## src/rtl/fifo_rdarbiter.sv

```systemverilog
// Purpose : round-robin burst drain of CHANNELS_CNT FWFT channel FIFOs into one tagged stream.
// Latency : a pop in cycle N presents the word on o_valid/o_data in cycle N+1; 1 bubble per re-grant.
// Backpr. : single output register; while o_valid & ~i_ready the word holds and no channel is popped.
//
// Ports
//   clk, rst_n           clock (rising edge) and async active-low reset
//   i_en                 arbitration enable; dropping it ends the burst and parks the FSM in IDLE
//   i_rd_valid_channels  FWFT head-valid per channel
//   i_rd_data_channels   FWFT head data per channel, channel c at [c*CHANNEL_WIDTH +: CHANNEL_WIDTH]
//   o_rd_en_channels     pop strobe per channel, one-hot or zero
//   o_valid / i_ready    output handshake
//   o_data               output word
//   o_channel_id         channel the word was popped from
//   o_last               word was the BURST_LEN-th of its grant
//   o_busy               FSM is not in IDLE
module fifo_rdarbiter #(
  parameter int CHANNEL_WIDTH = 32,
  parameter int CHANNELS_CNT  = 5,
  parameter int BURST_LEN     = 16
) (
  input  logic                                    clk,
  input  logic                                    rst_n,
  input  logic                                    i_en,
  input  logic [CHANNELS_CNT-1:0]                 i_rd_valid_channels,
  input  logic [CHANNELS_CNT*CHANNEL_WIDTH-1:0]   i_rd_data_channels,
  output logic [CHANNELS_CNT-1:0]                 o_rd_en_channels,
  output logic                                    o_valid,
  input  logic                                    i_ready,
  output logic [CHANNEL_WIDTH-1:0]                o_data,
  output logic [$clog2(CHANNELS_CNT)-1:0]         o_channel_id,
  output logic                                    o_last,
  output logic                                    o_busy
);

  localparam int IDW = $clog2(CHANNELS_CNT);
  localparam int BCW = $clog2(BURST_LEN + 1);

  localparam logic [1:0] ST_IDLE = 2'd0;
  localparam logic [1:0] ST_ARB  = 2'd1;
  localparam logic [1:0] ST_XFER = 2'd2;

  localparam logic [IDW-1:0] LAST_CH    = IDW'(CHANNELS_CNT - 1);
  localparam logic [BCW-1:0] BURST_MAX  = BCW'(BURST_LEN);
  localparam logic [BCW-1:0] BURST_LAST = BCW'(BURST_LEN - 1);

  logic [1:0]               state;
  logic [1:0]               state_nxt;
  // rr_ptr doubles as the current grant: it is loaded with the winner in ARB
  // and stays put for the whole burst, so a separate grant register would
  // always hold the same value.
  logic [IDW-1:0]           rr_ptr;
  logic [BCW-1:0]           beat_cnt;

  logic                     arb_found;
  logic [IDW-1:0]           arb_pick;
  logic [IDW-1:0]           arb_cand;

  logic                     grant_vld;
  logic [CHANNEL_WIDTH-1:0] grant_dat;
  logic                     out_free;
  logic                     pop;
  logic                     burst_done;
  logic                     arb_take;

  // Round-robin search: walk rr_ptr+1, rr_ptr+2, ... with wrap, first valid
  // channel wins. Walking the candidate with an explicit wrap keeps the index
  // in range for non-power-of-two channel counts.
  always_comb begin
    arb_found = 1'b0;
    arb_pick  = rr_ptr;
    arb_cand  = rr_ptr;
    for (int i = 0; i < CHANNELS_CNT; i++) begin
      arb_cand = (arb_cand == LAST_CH) ? '0 : arb_cand + IDW'(1);
      if (!arb_found && i_rd_valid_channels[arb_cand]) begin
        arb_found = 1'b1;
        arb_pick  = arb_cand;
      end
    end
  end

  assign grant_vld = i_rd_valid_channels[rr_ptr];
  assign grant_dat = i_rd_data_channels[rr_ptr*CHANNEL_WIDTH +: CHANNEL_WIDTH];

  // Output register can take a word if it is empty or being drained this cycle.
  assign out_free = ~o_valid | i_ready;

  assign pop = (state == ST_XFER) & grant_vld & out_free & (beat_cnt < BURST_MAX);

  // Leave XFER on the cycle the final beat pops so that the only gap between
  // bursts is the single ARB cycle. The ==BURST_MAX term is a safety net.
  assign burst_done = (pop & (beat_cnt == BURST_LAST)) | (beat_cnt == BURST_MAX);

  assign arb_take = (state == ST_ARB) & i_en & arb_found;

  always_comb begin
    o_rd_en_channels = '0;
    if (pop) begin
      o_rd_en_channels[rr_ptr] = 1'b1;
    end
  end

  always_comb begin
    state_nxt = state;
    case (state)
      ST_IDLE: begin
        if (i_en) begin
          state_nxt = ST_ARB;
        end
      end
      ST_ARB: begin
        if (!i_en) begin
          state_nxt = ST_IDLE;
        end else if (arb_found) begin
          state_nxt = ST_XFER;
        end
      end
      ST_XFER: begin
        // Disable goes through ARB, which then drops to IDLE next cycle.
        if (!i_en || !grant_vld || burst_done) begin
          state_nxt = ST_ARB;
        end
      end
      default: state_nxt = ST_IDLE;
    endcase
  end

  always_ff @(posedge clk or negedge rst_n) begin
    if (!rst_n) begin
      state    <= ST_IDLE;
      rr_ptr   <= LAST_CH;
      beat_cnt <= '0;
    end else begin
      state <= state_nxt;
      if (arb_take) begin
        rr_ptr   <= arb_pick;
        beat_cnt <= '0;
      end else if (pop) begin
        beat_cnt <= beat_cnt + BCW'(1);
      end
    end
  end

  // Single-stage output register. A pop always refills it; otherwise an
  // accepted word empties it and an unaccepted word is held unchanged.
  always_ff @(posedge clk or negedge rst_n) begin
    if (!rst_n) begin
      o_valid      <= 1'b0;
      o_data       <= '0;
      o_channel_id <= '0;
      o_last       <= 1'b0;
    end else begin
      if (pop) begin
        o_valid      <= 1'b1;
        o_data       <= grant_dat;
        o_channel_id <= rr_ptr;
        o_last       <= (beat_cnt == BURST_LAST);
      end else if (i_ready) begin
        o_valid      <= 1'b0;
      end
    end
  end

  assign o_busy = (state != ST_IDLE);

endmodule

```

## config.mk

```make
export PLATFORM = ihp-sg13g2
export DESIGN_NAME = fifo_rdarbiter
export DESIGN_NICKNAME = d
export VERILOG_FILES = /design/src/rtl/fifo_rdarbiter.sv
export SDC_FILE = /design/constraint.sdc
export NUM_CORES = 1
export LEC_CHECK = 0
export ABC_AREA = 1
export ABC_CLOCK_PERIOD_IN_PS = 3900
export BUFFER_PORTS_ARGS = -buffer_cell sg13g2_buf_2
export CAP_MARGIN = 20
export CORE_MARGIN = 30
export CORE_UTILIZATION = 50
export DETAILED_ROUTE_END_ITERATION = 10
export PLACE_DENSITY = 0.93
export SYNTH_ARGS = -nofsm -noshare
export SYNTH_HDL_FRONTEND = slang
export SYNTH_SLANG_ARGS = --single-unit
```

## constraint.sdc

```tcl
create_clock -name clk -period 3.9 [get_ports clk]
set_input_delay 0.975 -clock clk [delete_from_list [all_inputs] [get_ports clk]]
set_output_delay 0.975 -clock clk [all_outputs]
set_load 0.1 [all_outputs]
```

==> results of run 1 <==
==> power breakdown <==
part           switching, uW  internal [uW]
clock network           98.5           85.6
registers               68.7            898
logic                   1400            524
total                   1570           1510
==> through the flow <==
step | power (uW) | setup WS, ps
3_5_place_dp | 2870 | 821
3_3_place_gp | 2810 | 850
2_1_floorplan | 2420 | 81.9
5_1_grt | 3260 | 667
6_report | 3080 | 801
4_1_cts | 3060 | 816
==> final timing paths <==
path | startpoint | to | slack (ps) | cells after the start
setup / recovery | i_rd_valid_channels[0] | o_rd_en_channels[3] | 800 | 10
hold / removal | o_data[19] | o_data[19] | 290 | 2
setup reg to reg | rr_ptr[0] | beat_cnt[1] | 1490 | 15
hold reg to reg | o_data[19] | o_data[19] | 290 | 2
max in group asynchronous | rst_n | o_channel_id[2] | 2360 | 3
min in group asynchronous | rst_n | o_data[1] | 1000 | 1
==> worst reg2reg max path: stages (launching register included) <==
cell      delay (ps)
dfrbpq_1         210
buf_1            190
inv_2             90
nor2_1           340
nand2_1          340
nand2_2          170
inv_2             60
a21oi_1           90
nand2_2           80
nand2b_1         120
nor2_2           130
inv_2             60
nor2_2            70
nor2_2            50
buf_1            160
nor3_1           130
==> cell families (layout without fill, tap and decap cells) <==
logic type | Yosys count | count (layout)
flip-flops | 47 | 47
AND/OR/NAND/NOR | 204 | 204
XOR/XNOR | 2 | 2
buffers and inverters | 63 | 297
AO/OA/AOI/OAI | 155 | 155
==> state kept, by name, summed over array words and instances (netlist names) <==
register,count
o_last,1
rr_ptr,3
o_channel_id,3
o_valid,1
state,2
o_data,32
beat_cnt,5
==> layout by cell type, fill, tap and decap left out, types with 2 or more instances in the layout <==
cell      synthesis  final
nand2b_1          6      6
o21ai_1          45     45
a21o_1            2      2
nand2_1         112    112
nor4_1            2      2
buf_2             3    211
a21oi_1          12     12
buf_4             0      9
nor2_1           30     30
a22oi_1          96     96
buf_1            28     48
nand3b_1          2      2
inv_2             4      4
dfrbpq_1         47     47
nand2_2          12     12
nor3_1            4      4
inv_1            23     24
nand3_1          25     25
nor2_2            9      9
==> cell type report <==
| type | count | area, um^2 | area share |
|---|---|---|---|
| Multi-Input combinational cell | 361 | 3260 | 0.401 |
| Timing Repair Buffer | 259 | 2260 | 0.278 |
| Clock inverter | 1 | 5.44 | 0.000670 |
| Inverter | 28 | 165 | 0.0203 |
| Clock buffer | 9 | 131 | 0.0161 |
| Sequential cell | 47 | 2300 | 0.283 |
==> layer usage <==
layer	wire, um	share of wire
Metal2	11300	0.51
Metal4	1910	0.085
Metal5	0	0
Metal3	9140	0.41
==> results.md, run 1 <==
* Hold-fix buffers, CTS at 0
* Core Box Area at 12000 um^2
* Synth top cells by count: nand2_1 (112), a22oi_1 (96), dfrbpq_1 (47), o21ai_1 (45), nor2_1 (30)
* Share of layout cells above drive strength 1 at 0.350
* Avg Synthesized Cell Area at 12.9 um^2
* Top post-synthesis cells by area: dfrbpq_1 (38%), a22oi_1 (17%), nand2_1 (13%), o21ai_1 (6.7%), nand3_1 (3.7%)
* Worst path max stage delay at 240 ps
* Vias/cell at 6.39
* Total GRT Usage at 0.100
* Post-route DRC violation count at 0
* H-tree Lvls at 3
* DR vias at 4504
* Remaining Overflow, GRT at 0
* Post-synthesis simple-gate area fraction at 0.272
* Max Cap Viol at 0
* Worst min path class: register to register
* Final setup fails at 0
* Clock transition at path regs at 40 ps
* Hold slack at 291 ps
* Largest net degree at the start of global routing at 9
* CP max FO at 8
* Drt wl/cell at 31.7 um
* Main flop type after synthesis: dfrbpq_1
* Mapped cell area at 6050 um^2
* Max-fanout violation count at 0
* IO Port Bufs at 211
* Compound-cell area share of the yosys netlist at 0.262
* Die area at 28900 um^2
* Antenna violations before repair at 0
* P per Cell Area at 379 nW/um^2
* Pleak at 0.284 uW
* Metal2 Track Usage GR at 0.268
* Post-CTS setup repair buffer count at 0
* XOR/XNOR share of the synthesized area at 0.00480
* Final hold violation count at 0
* Ys Warns at 1
* # diodes at 0
* Status: finished clean
* Final TNS setup at 0 ps
* CTS Buf Count at 9
* Die Span X at 170 um
* Buffer and inverter count on the worst path at 4
* First-pass GRT wire length at 32.0 mm
* Arrival @ worst endpoint at 2120 ps
* Die Span Y at 170 um
* Crit-path cells: buf_2 > inv_1 > nor2_1 > nor4_1 > nand2b_1 > a21oi_1 > nand2_1 > buf_1 > nor2_1 > buf_2
* Final Util at 0.678
* Setup repair after global routing missed its margin: no
* Initial DRC count at 370
* CTS root buf: buf_4
* Busiest grt layer: Metal2
* Placer Congestion at 0.617
* Tap cells at 0
* CP max stage cell: buf_2
* Cell family with most CP delay: buffers and inverters
* Routed Antenna Nets at 0
* Mux share of post-synthesis cell area at 0
* Finished Layout Cells at 705
* Synthesized net count at 640
* Sink Count at 47
* #FFs+latches synth at 47
* Num ports at 212
* Worst-Margin Slew at 414 ps
* Mapped Cells at 471
* Netlist cell types at 24
* Dpl cell area at 7990 um^2
* Longest Clk Path Bufs at 2
* Vias in the first global route at 4258
* WP data required at 2920 ps
* Fmax at 0.323 GHz
* Grt Metal4 use at 0.00746
* Pre-antenna DRT Iters at 4
* Post-route clock skew at 5.06 ps
* DP HPWL at 19.4 mm
* Final min period at 3100 ps
* Worst vdd ir at 0.00533 V
* Worst-Skew Late Latency at 220 ps
* Count leader, synth: nand2_1
* Metal3 GRT Util at 0.140
* Max transition margin at 0.835
* Critical path type: input port to output pin
* Num rows at 29
* Post-synth top area cell: dfrbpq_1
* Final instance area at 8130 um^2
* Fill count at 665
* Post-cts sizing count at 0
* Initial Util at 0.505
* Largest family of logic cells by synthesized area: simple AND/OR/NAND/NOR gates
* Seq/Total Area, Yosys at 0.381
* Placed cells at 695
* Kind of capture point of the worst setup path: output pin
* Critical Path Start Type: input port
* Synth top area share at 0.381
* Fin crit share at 0.795
* Area Growth Syn to Fin at 34.3%
* TritonCTS clock tree: done
* Wirelength, routed at 22.3 mm
* Fin. max-slew vios at 0
* Final #Nets at 875
No activity file was read; power rests on OpenSTA's default activity.
==> run 2: changes to the inputs <==
--- a/config.mk
+++ b/config.mk
@@ -6,13 +6,13 @@
 export NUM_CORES = 1
 export LEC_CHECK = 0
 export ABC_AREA = 1
-export ABC_CLOCK_PERIOD_IN_PS = 3900
+export ABC_CLOCK_PERIOD_IN_PS = 2600
 export BUFFER_PORTS_ARGS = -buffer_cell sg13g2_buf_2
 export CAP_MARGIN = 20
 export CORE_MARGIN = 30
-export CORE_UTILIZATION = 50
+export CORE_UTILIZATION = 43
 export DETAILED_ROUTE_END_ITERATION = 10
-export PLACE_DENSITY = 0.93
+export PLACE_DENSITY = 0.85
 export SYNTH_ARGS = -nofsm -noshare
 export SYNTH_HDL_FRONTEND = slang
 export SYNTH_SLANG_ARGS = --single-unit
==> constraint.sdc (replaced) <==
create_clock -name clk -period 2.6 [get_ports clk]
set_input_delay 0.65 -clock clk [delete_from_list [all_inputs] [get_ports clk]]
set_output_delay 0.65 -clock clk [all_outputs]
set_load 0.1 [all_outputs]
==> results.md, run 2 (same netlist as run 1, synthesis figures left out) <==
* Post-route clock skew at 4.71 ps (was 5.06 ps)
* Setup slack after layout at 241 ps (was 801 ps)
* Worst vdd ir at 0.0127 V (was 0.00533 V)
* Clock transition at path regs at 40 ps (about the same)
* Drt wl/cell at 30.8 um (was 31.7 um)
* Cell family with most CP delay: simple AND/OR/NAND/NOR gates (was buffers and inverters)
* Hold Crit Depth at 2 (unchanged)
* Cell repeated most along the worst path: nor2_1
* Setup repair after global routing missed its margin: no (unchanged)
* Share of layout cells above drive strength 1 at 0.353 (was 0.350)
* Most common cell after layout, fill and taps aside: buf_2 (unchanged)
* Uppermost layer routed: Metal4 (unchanged)
* WP data required at 1950 ps (was 2920 ps)
* Tap cells at 0 (unchanged)
* Area Growth Syn to Fin at 37.5% (was 34.3%)
* Pre-antenna DRT Iters at 5 (was 4)
* CTS Buf Count at 9 (unchanged)
* Antenna violations before repair at 0 (unchanged)
* Num rows at 31 (was 29)
* WL Metal2 at 10.8 mm (was 11.3 mm)
* Final #Nets at 875 (unchanged)
* Hold-fix buffers, CTS at 0 (unchanged)
* Die area at 31900 um^2 (was 28900 um^2)
* Fin. max-slew vios at 0 (unchanged)
* Critical Path Start Type: input port (unchanged)
* CTS root buf: buf_4 (unchanged)
* Placer Congestion at 0.653 (was 0.617)
* Final hold violation count at 0 (unchanged)
* Initial DRC count at 218 (was 370)
* Max Cap Viol at 0 (unchanged)
* CP max FO at 7 (was 8)
* Routed Antenna Nets at 0 (unchanged)
* Die Span X at 179 um (was 170 um)
* Total GRT Usage at 0.0887 (was 0.100)
* Crit-path cells: buf_2 > inv_1 > nor2_1 > nor4_1 > nand2b_1 > a21oi_1 > nand2_1 > nor2_1 > buf_16 (was buf_2 > inv_1 > nor2_1 > nor4_1 > nand2b_1 > a21oi_1 > nand2_1 > buf_1 > nor2_1 > buf_2)
* Worst min path class: register to register (unchanged)
* Post-cts sizing count at 0 (unchanged)
* Area of the multi-input gates at 3270 um^2 (was 3260 um^2)
* Largest net degree at the start of global routing at 9 (unchanged)
* Post-CTS setup repair buffer count at 0 (unchanged)
* Total Power at 4590 uW (was 3080 uW)
* Largest reg by FF count: o_data (unchanged)
* CP Depth at 9 (was 10)
* # diodes at 0 (unchanged)
* Kind of capture point of the worst setup path: output pin (unchanged)
* Largest regs: o_data x32, beat_cnt x5 (unchanged)
* Max-fanout violation count at 0 (unchanged)
* First-pass GRT wire length at 31.2 mm (was 32.0 mm)
* Wirelength, routed at 21.7 mm (was 22.3 mm)
* Pre-CTS setup slack at 139 ps (was 821 ps)
* Status: finished clean (unchanged)
* Fill count at 790 (was 665)
* DR vias at 4326 (was 4504)
* Worst-Margin Slew at 423 ps (was 414 ps)
* Longest Clk Path Bufs at 2 (unchanged)
* DP HPWL at 19.3 mm (was 19.4 mm)
* IO Port Bufs at 211 (unchanged)
* Fmax at 0.424 GHz
* Pleak at 0.393 uW (was 0.284 uW)
* H-tree Lvls at 3 (unchanged)
* Worst-Skew Late Latency at 220 ps (about the same)
* Max FFs per register at 32 (unchanged)
* Final min period at 2360 ps
* Vias in the first global route at 4294 (was 4258)
* Sequential cell area at 2300 um^2 (unchanged)
* TritonCTS clock tree: done (unchanged)
* Post-route DRC violation count at 0 (unchanged)
* Core Box Area at 13800 um^2 (was 12000 um^2)
* Metal4 routed WL at 1.06 mm (was 1.91 mm)
* Remaining Overflow, GRT at 0 (unchanged)
* Buffer and inverter count on the worst path at 3 (was 4)
* CP max stage cell: nor2_1 (was buf_2)
* Final setup fails at 0 (unchanged)
* Max transition margin at 0.831 (was 0.835)
* Sink Count at 47 (unchanged)
* Num ports at 212 (unchanged)
* Die Span Y at 179 um (was 170 um)
* Initial Util at 0.438 (was 0.505)
* Worst path max stage delay at 230 ps (was 240 ps)
* R2r worst-path depth at 14 (was 15)
* Metal3 wire length at 9.87 mm (was 9.14 mm)
* Arrival @ worst endpoint at 1710 ps (was 2120 ps)
* P per Cell Area at 551 nW/um^2 (was 379 nW/um^2)
* Fin crit share at 0.907
* Critical path type: input port to output pin (unchanged)
* Most frequent cells in the layout: buf_2 (207), nand2_1 (112), a22oi_1 (96), dfrbpq_1 (47), buf_1 (47) (was buf_2 (211), nand2_1 (112), a22oi_1 (96), buf_1 (48), dfrbpq_1 (47))
* Vias/cell at 6.14 (was 6.39)
[run 2: where the power goes]
part	switching [uW]	total (uW)	internal, uW
Sequential	115	1460	1350
Clock	144	273	128
Combinational	2060	2850	792
Total	2320	4590	2270
[run 2: worst min-delay path, stage by stage, from the launching register on]
cell and delay [ps]:
dfrbpq_1 180, nand2_1 40, o21ai_1 40
[run 2: layout make-up]
cell class	instances	area share
Clock inverter	1	0.000654
Clock buffer	9	0.0157
Timing Repair Buffer	259	0.294
Sequential cell	47	0.277
Inverter	28	0.0198
Multi-Input combinational cell	361	0.393
[run 2: per-layer routing]
metal / vias to the layer above / global-route usage
Metal5: - / 0
Metal3: 145 / 0.138
Metal1: 2159 / -
Metal2: 2022 / 0.223
Metal4: 0 / 0.00408
[run 2: per-stage QoR]
step | TNS (ps) | utilization | area (um^2) | cells | hold slack [ps]
floorplan | -229 | - | 6070 | 471 | 278
global placement | 0 | 0.592 | 8190 | 695 | 276
detailed placement | 0 | 0.592 | 8190 | 695 | 280
CTS | 0 | 0.601 | 8320 | 705 | 294
global route | 0 | 0.601 | 8320 | 705 | 312
finish | 0 | 0.601 | 8320 | 705 | 292
[run 2: final timing paths]
kind,from,end,slack [ps]
max,i_rd_valid_channels[1],o_rd_en_channels[0],240
min,o_data[17],o_data[17],290
max reg2reg,rr_ptr[1],o_data[22],420
min reg2reg,o_data[17],o_data[17],290
max in group asynchronous,rst_n,o_data[10],1410
min in group asynchronous,rst_n,o_data[25],650
==> run 3: changes to the inputs <==
==> constraint.sdc (replaced) <==
create_clock -name clk -period 2.6 [get_ports clk]
set_input_delay 0.26 -clock clk [delete_from_list [all_inputs] [get_ports clk]]
set_output_delay 0.26 -clock clk [all_outputs]
set_load 0.1 [all_outputs]
==> results.md, run 3 (same netlist as run 1, synthesis figures left out) <==
* Routed Antenna Nets at 0 (unchanged)
* Drt wl/cell at 31.2 um (was 30.8 um)
* Final hold violation count at 0 (unchanged)
* Num rows at 31 (unchanged)
* Total Power at 4580 uW (was 4590 uW)
* Most frequent cells in the layout: buf_2 (211), nand2_1 (112), a22oi_1 (96), buf_1 (52), dfrbpq_1 (47) (was buf_2 (207), nand2_1 (112), a22oi_1 (96), dfrbpq_1 (47), buf_1 (47))
* Hold-fix buffers, CTS at 0 (unchanged)
* Post-route DRC violation count at 0 (unchanged)
* Die area at 31900 um^2 (unchanged)
* DP HPWL at 19.3 mm (about the same)
* Final TNS setup at 0 ps (unchanged)
* Placer Congestion at 0.620 (was 0.653)
* Vias/cell at 6.09 (was 6.14)
* Final #Nets at 879 (was 875)
* Buffer and inverter count on the worst path at 3 (unchanged)
* Fill count at 815 (was 790)
* Kind of capture point of the worst setup path: output pin (unchanged)
* Final min period at 2110 ps (was 2360 ps)
* CP Depth at 9 (unchanged)
* Max transition margin at 0.866 (was 0.831)
* Critical Path Start Type: register (was input port)
* First-pass GRT wire length at 31.8 mm (was 31.2 mm)
* DR vias at 4320 (was 4326)
* Reg2reg start: rr_ptr[0] (was rr_ptr[1])
* Status: finished clean (unchanged)
* Largest regs: o_data x32, beat_cnt x5 (unchanged)
* Total GRT Usage at 0.0902 (was 0.0887)
* Pleak at 0.395 uW (was 0.393 uW)
* Crit path to: o_rd_en_channels[3] (was o_rd_en_channels[0])
* Initial Util at 0.438 (unchanged)
* Area Growth Syn to Fin at 34.7% (was 37.5%)
* Crit-path cells: nor2_1 > inv_1 > nor2_2 > nand2_1 > a21oi_1 > nand2_1 > buf_1 > nor2_1 > buf_2 (was buf_2 > inv_1 > nor2_1 > nor4_1 > nand2b_1 > a21oi_1 > nand2_1 > nor2_1 > buf_16)
* Post-cts sizing count at 0 (unchanged)
* Worst-Margin Slew at 336 ps (was 423 ps)
* Remaining Overflow, GRT at 0 (unchanged)
* Antenna violations before repair at 0 (unchanged)
* Reg2reg setup slack at 500 ps (was 420 ps)
* Tap cells at 0 (unchanged)
* Crit path from: rr_ptr[1] (was i_rd_valid_channels[1])
* Final instance area at 8160 um^2 (was 8320 um^2)
* TritonCTS clock tree: done (unchanged)
* Die Span X at 179 um (unchanged)
* Sink Count at 47 (unchanged)
* CP max stage cell: nor2_1 (unchanged)
* Sequential cell area at 2300 um^2 (unchanged)
* Max FFs per register at 32 (unchanged)
* Die Span Y at 179 um (unchanged)
* FF-to-FF End: rr_ptr[0] (was o_data[22])
* Cell family with most CP delay: simple AND/OR/NAND/NOR gates (unchanged)
* CTS Buf Count at 9 (unchanged)
* Largest net degree at the start of global routing at 9 (unchanged)
* Vias in the first global route at 4263 (was 4294)
* Initial DRC count at 405 (was 218)
* R2r worst-path depth at 19 (was 14)
* Largest reg by FF count: o_data (unchanged)
* Longest Clk Path Bufs at 2 (unchanged)
* Core Box Area at 13800 um^2 (unchanged)
* Fmax at 0.474 GHz (was 0.424 GHz)
* Num ports at 212 (unchanged)
* Pre-antenna DRT Iters at 4 (was 5)
* Worst vdd ir at 0.00666 V (was 0.0127 V)
* CP max FO at 8 (was 7)
* Most common cell after layout, fill and taps aside: buf_2 (unchanged)
* Worst-Skew Late Latency at 230 ps (was 220 ps)
* Share of layout cells above drive strength 1 at 0.348 (was 0.353)
* P per Cell Area at 561 nW/um^2 (was 551 nW/um^2)
* Area of the multi-input gates at 3260 um^2 (was 3270 um^2)
* IO Port Bufs at 211 (unchanged)
* Post-CTS setup repair buffer count at 0 (unchanged)
* # diodes at 0 (unchanged)
* Worst min path class: input port to asynchronous set/reset pin (was register to register)
* Dpl cell area at 8020 um^2 (was 8190 um^2)
* Critical path type: register to output pin (was input port to output pin)
* Clock transition at path regs at 50 ps (was 40 ps)
* Worst path max stage delay at 280 ps (was 230 ps)
* Arrival @ worst endpoint at 1850 ps (was 1710 ps)
* CTS root buf: buf_4 (unchanged)
* Max-fanout violation count at 0 (unchanged)
* WP data required at 2340 ps (was 1950 ps)
* Hold slack at 236 ps (was 292 ps)
* Fin. max-slew vios at 0 (unchanged)
* Fin crit share at 0.811 (was 0.907)
* Final setup fails at 0 (unchanged)
* Setup repair after global routing missed its margin: no (unchanged)
* Max Cap Viol at 0 (unchanged)
* Wirelength, routed at 22.1 mm (was 21.7 mm)
* H-tree Lvls at 3 (unchanged)
* Post-route clock skew at 3.79 ps (was 4.71 ps)
run 3: changes by cell type in the layout (fill, tap and decap cells not counted), sizes merged:
| cell | previous run | this run |
|---|---|---|
| buf | 268 | 272 |
run 3: power by group:
part           internal (uW)  switching (uW)
registers               1350            97.6
logic                    789            2060
clock network            128             153
run 3: area by class of cell:
type,instances,share of cell area
multi-input combinational,361,0.400
sequential,47,0.282
timing repair buffer,263,0.281
inverter,28,0.0202
clock buffer,9,0.0160
clock inverter,1,0.000667
run 3: worst min path at each step:
stage	start	slack [ps]	cells past startpoint	endpoint
floorplan	beat_cnt[1]	280	2	beat_cnt[1]
global placement	o_data[15]	280	2	o_data[15]
detailed placement	o_data[25]	280	2	o_data[25]
CTS	rst_n	220	1	o_data[31]
global route	rst_n	210	1	o_data[0]
finish	rst_n	240	1	o_data[31]
run 3: worst register-to-register path: stages (launching register included):
cell      delay (ps)
dfrbpq_1         210
buf_1            190
inv_2             90
nor2_1           120
buf_1            210
a21oi_1          100
nor2_1            80
nor2_1            50
nand2_1           50
nand2b_1          90
nor2_2           120
nand2b_1          90
nor2_2           110
inv_2             60
nor2_2            70
nor2_2            70
buf_1            120
nand2_2           40
nor2_2            40
nor2_1            60
run 3: through the flow:
| step | util | worst slack, ps | std cells |
|---|---|---|---|
| 2_1_floorplan | - | 50.4 | 471 |
| 3_3_place_gp | 0.580 | 712 | 699 |
| 3_5_place_dp | 0.580 | 541 | 699 |
| 4_1_cts | 0.590 | 499 | 709 |
| 5_1_grt | 0.590 | 313 | 709 |
| 6_report | 0.590 | 491 | 709 |
run 3: layer usage:
metal   wire length, um  vias up  GRT usage
Metal1                -     2169          -
Metal2            10900     1999      0.221
Metal3             9970      152      0.140
Metal4             1250        0    0.00986
Metal5                0        -          0
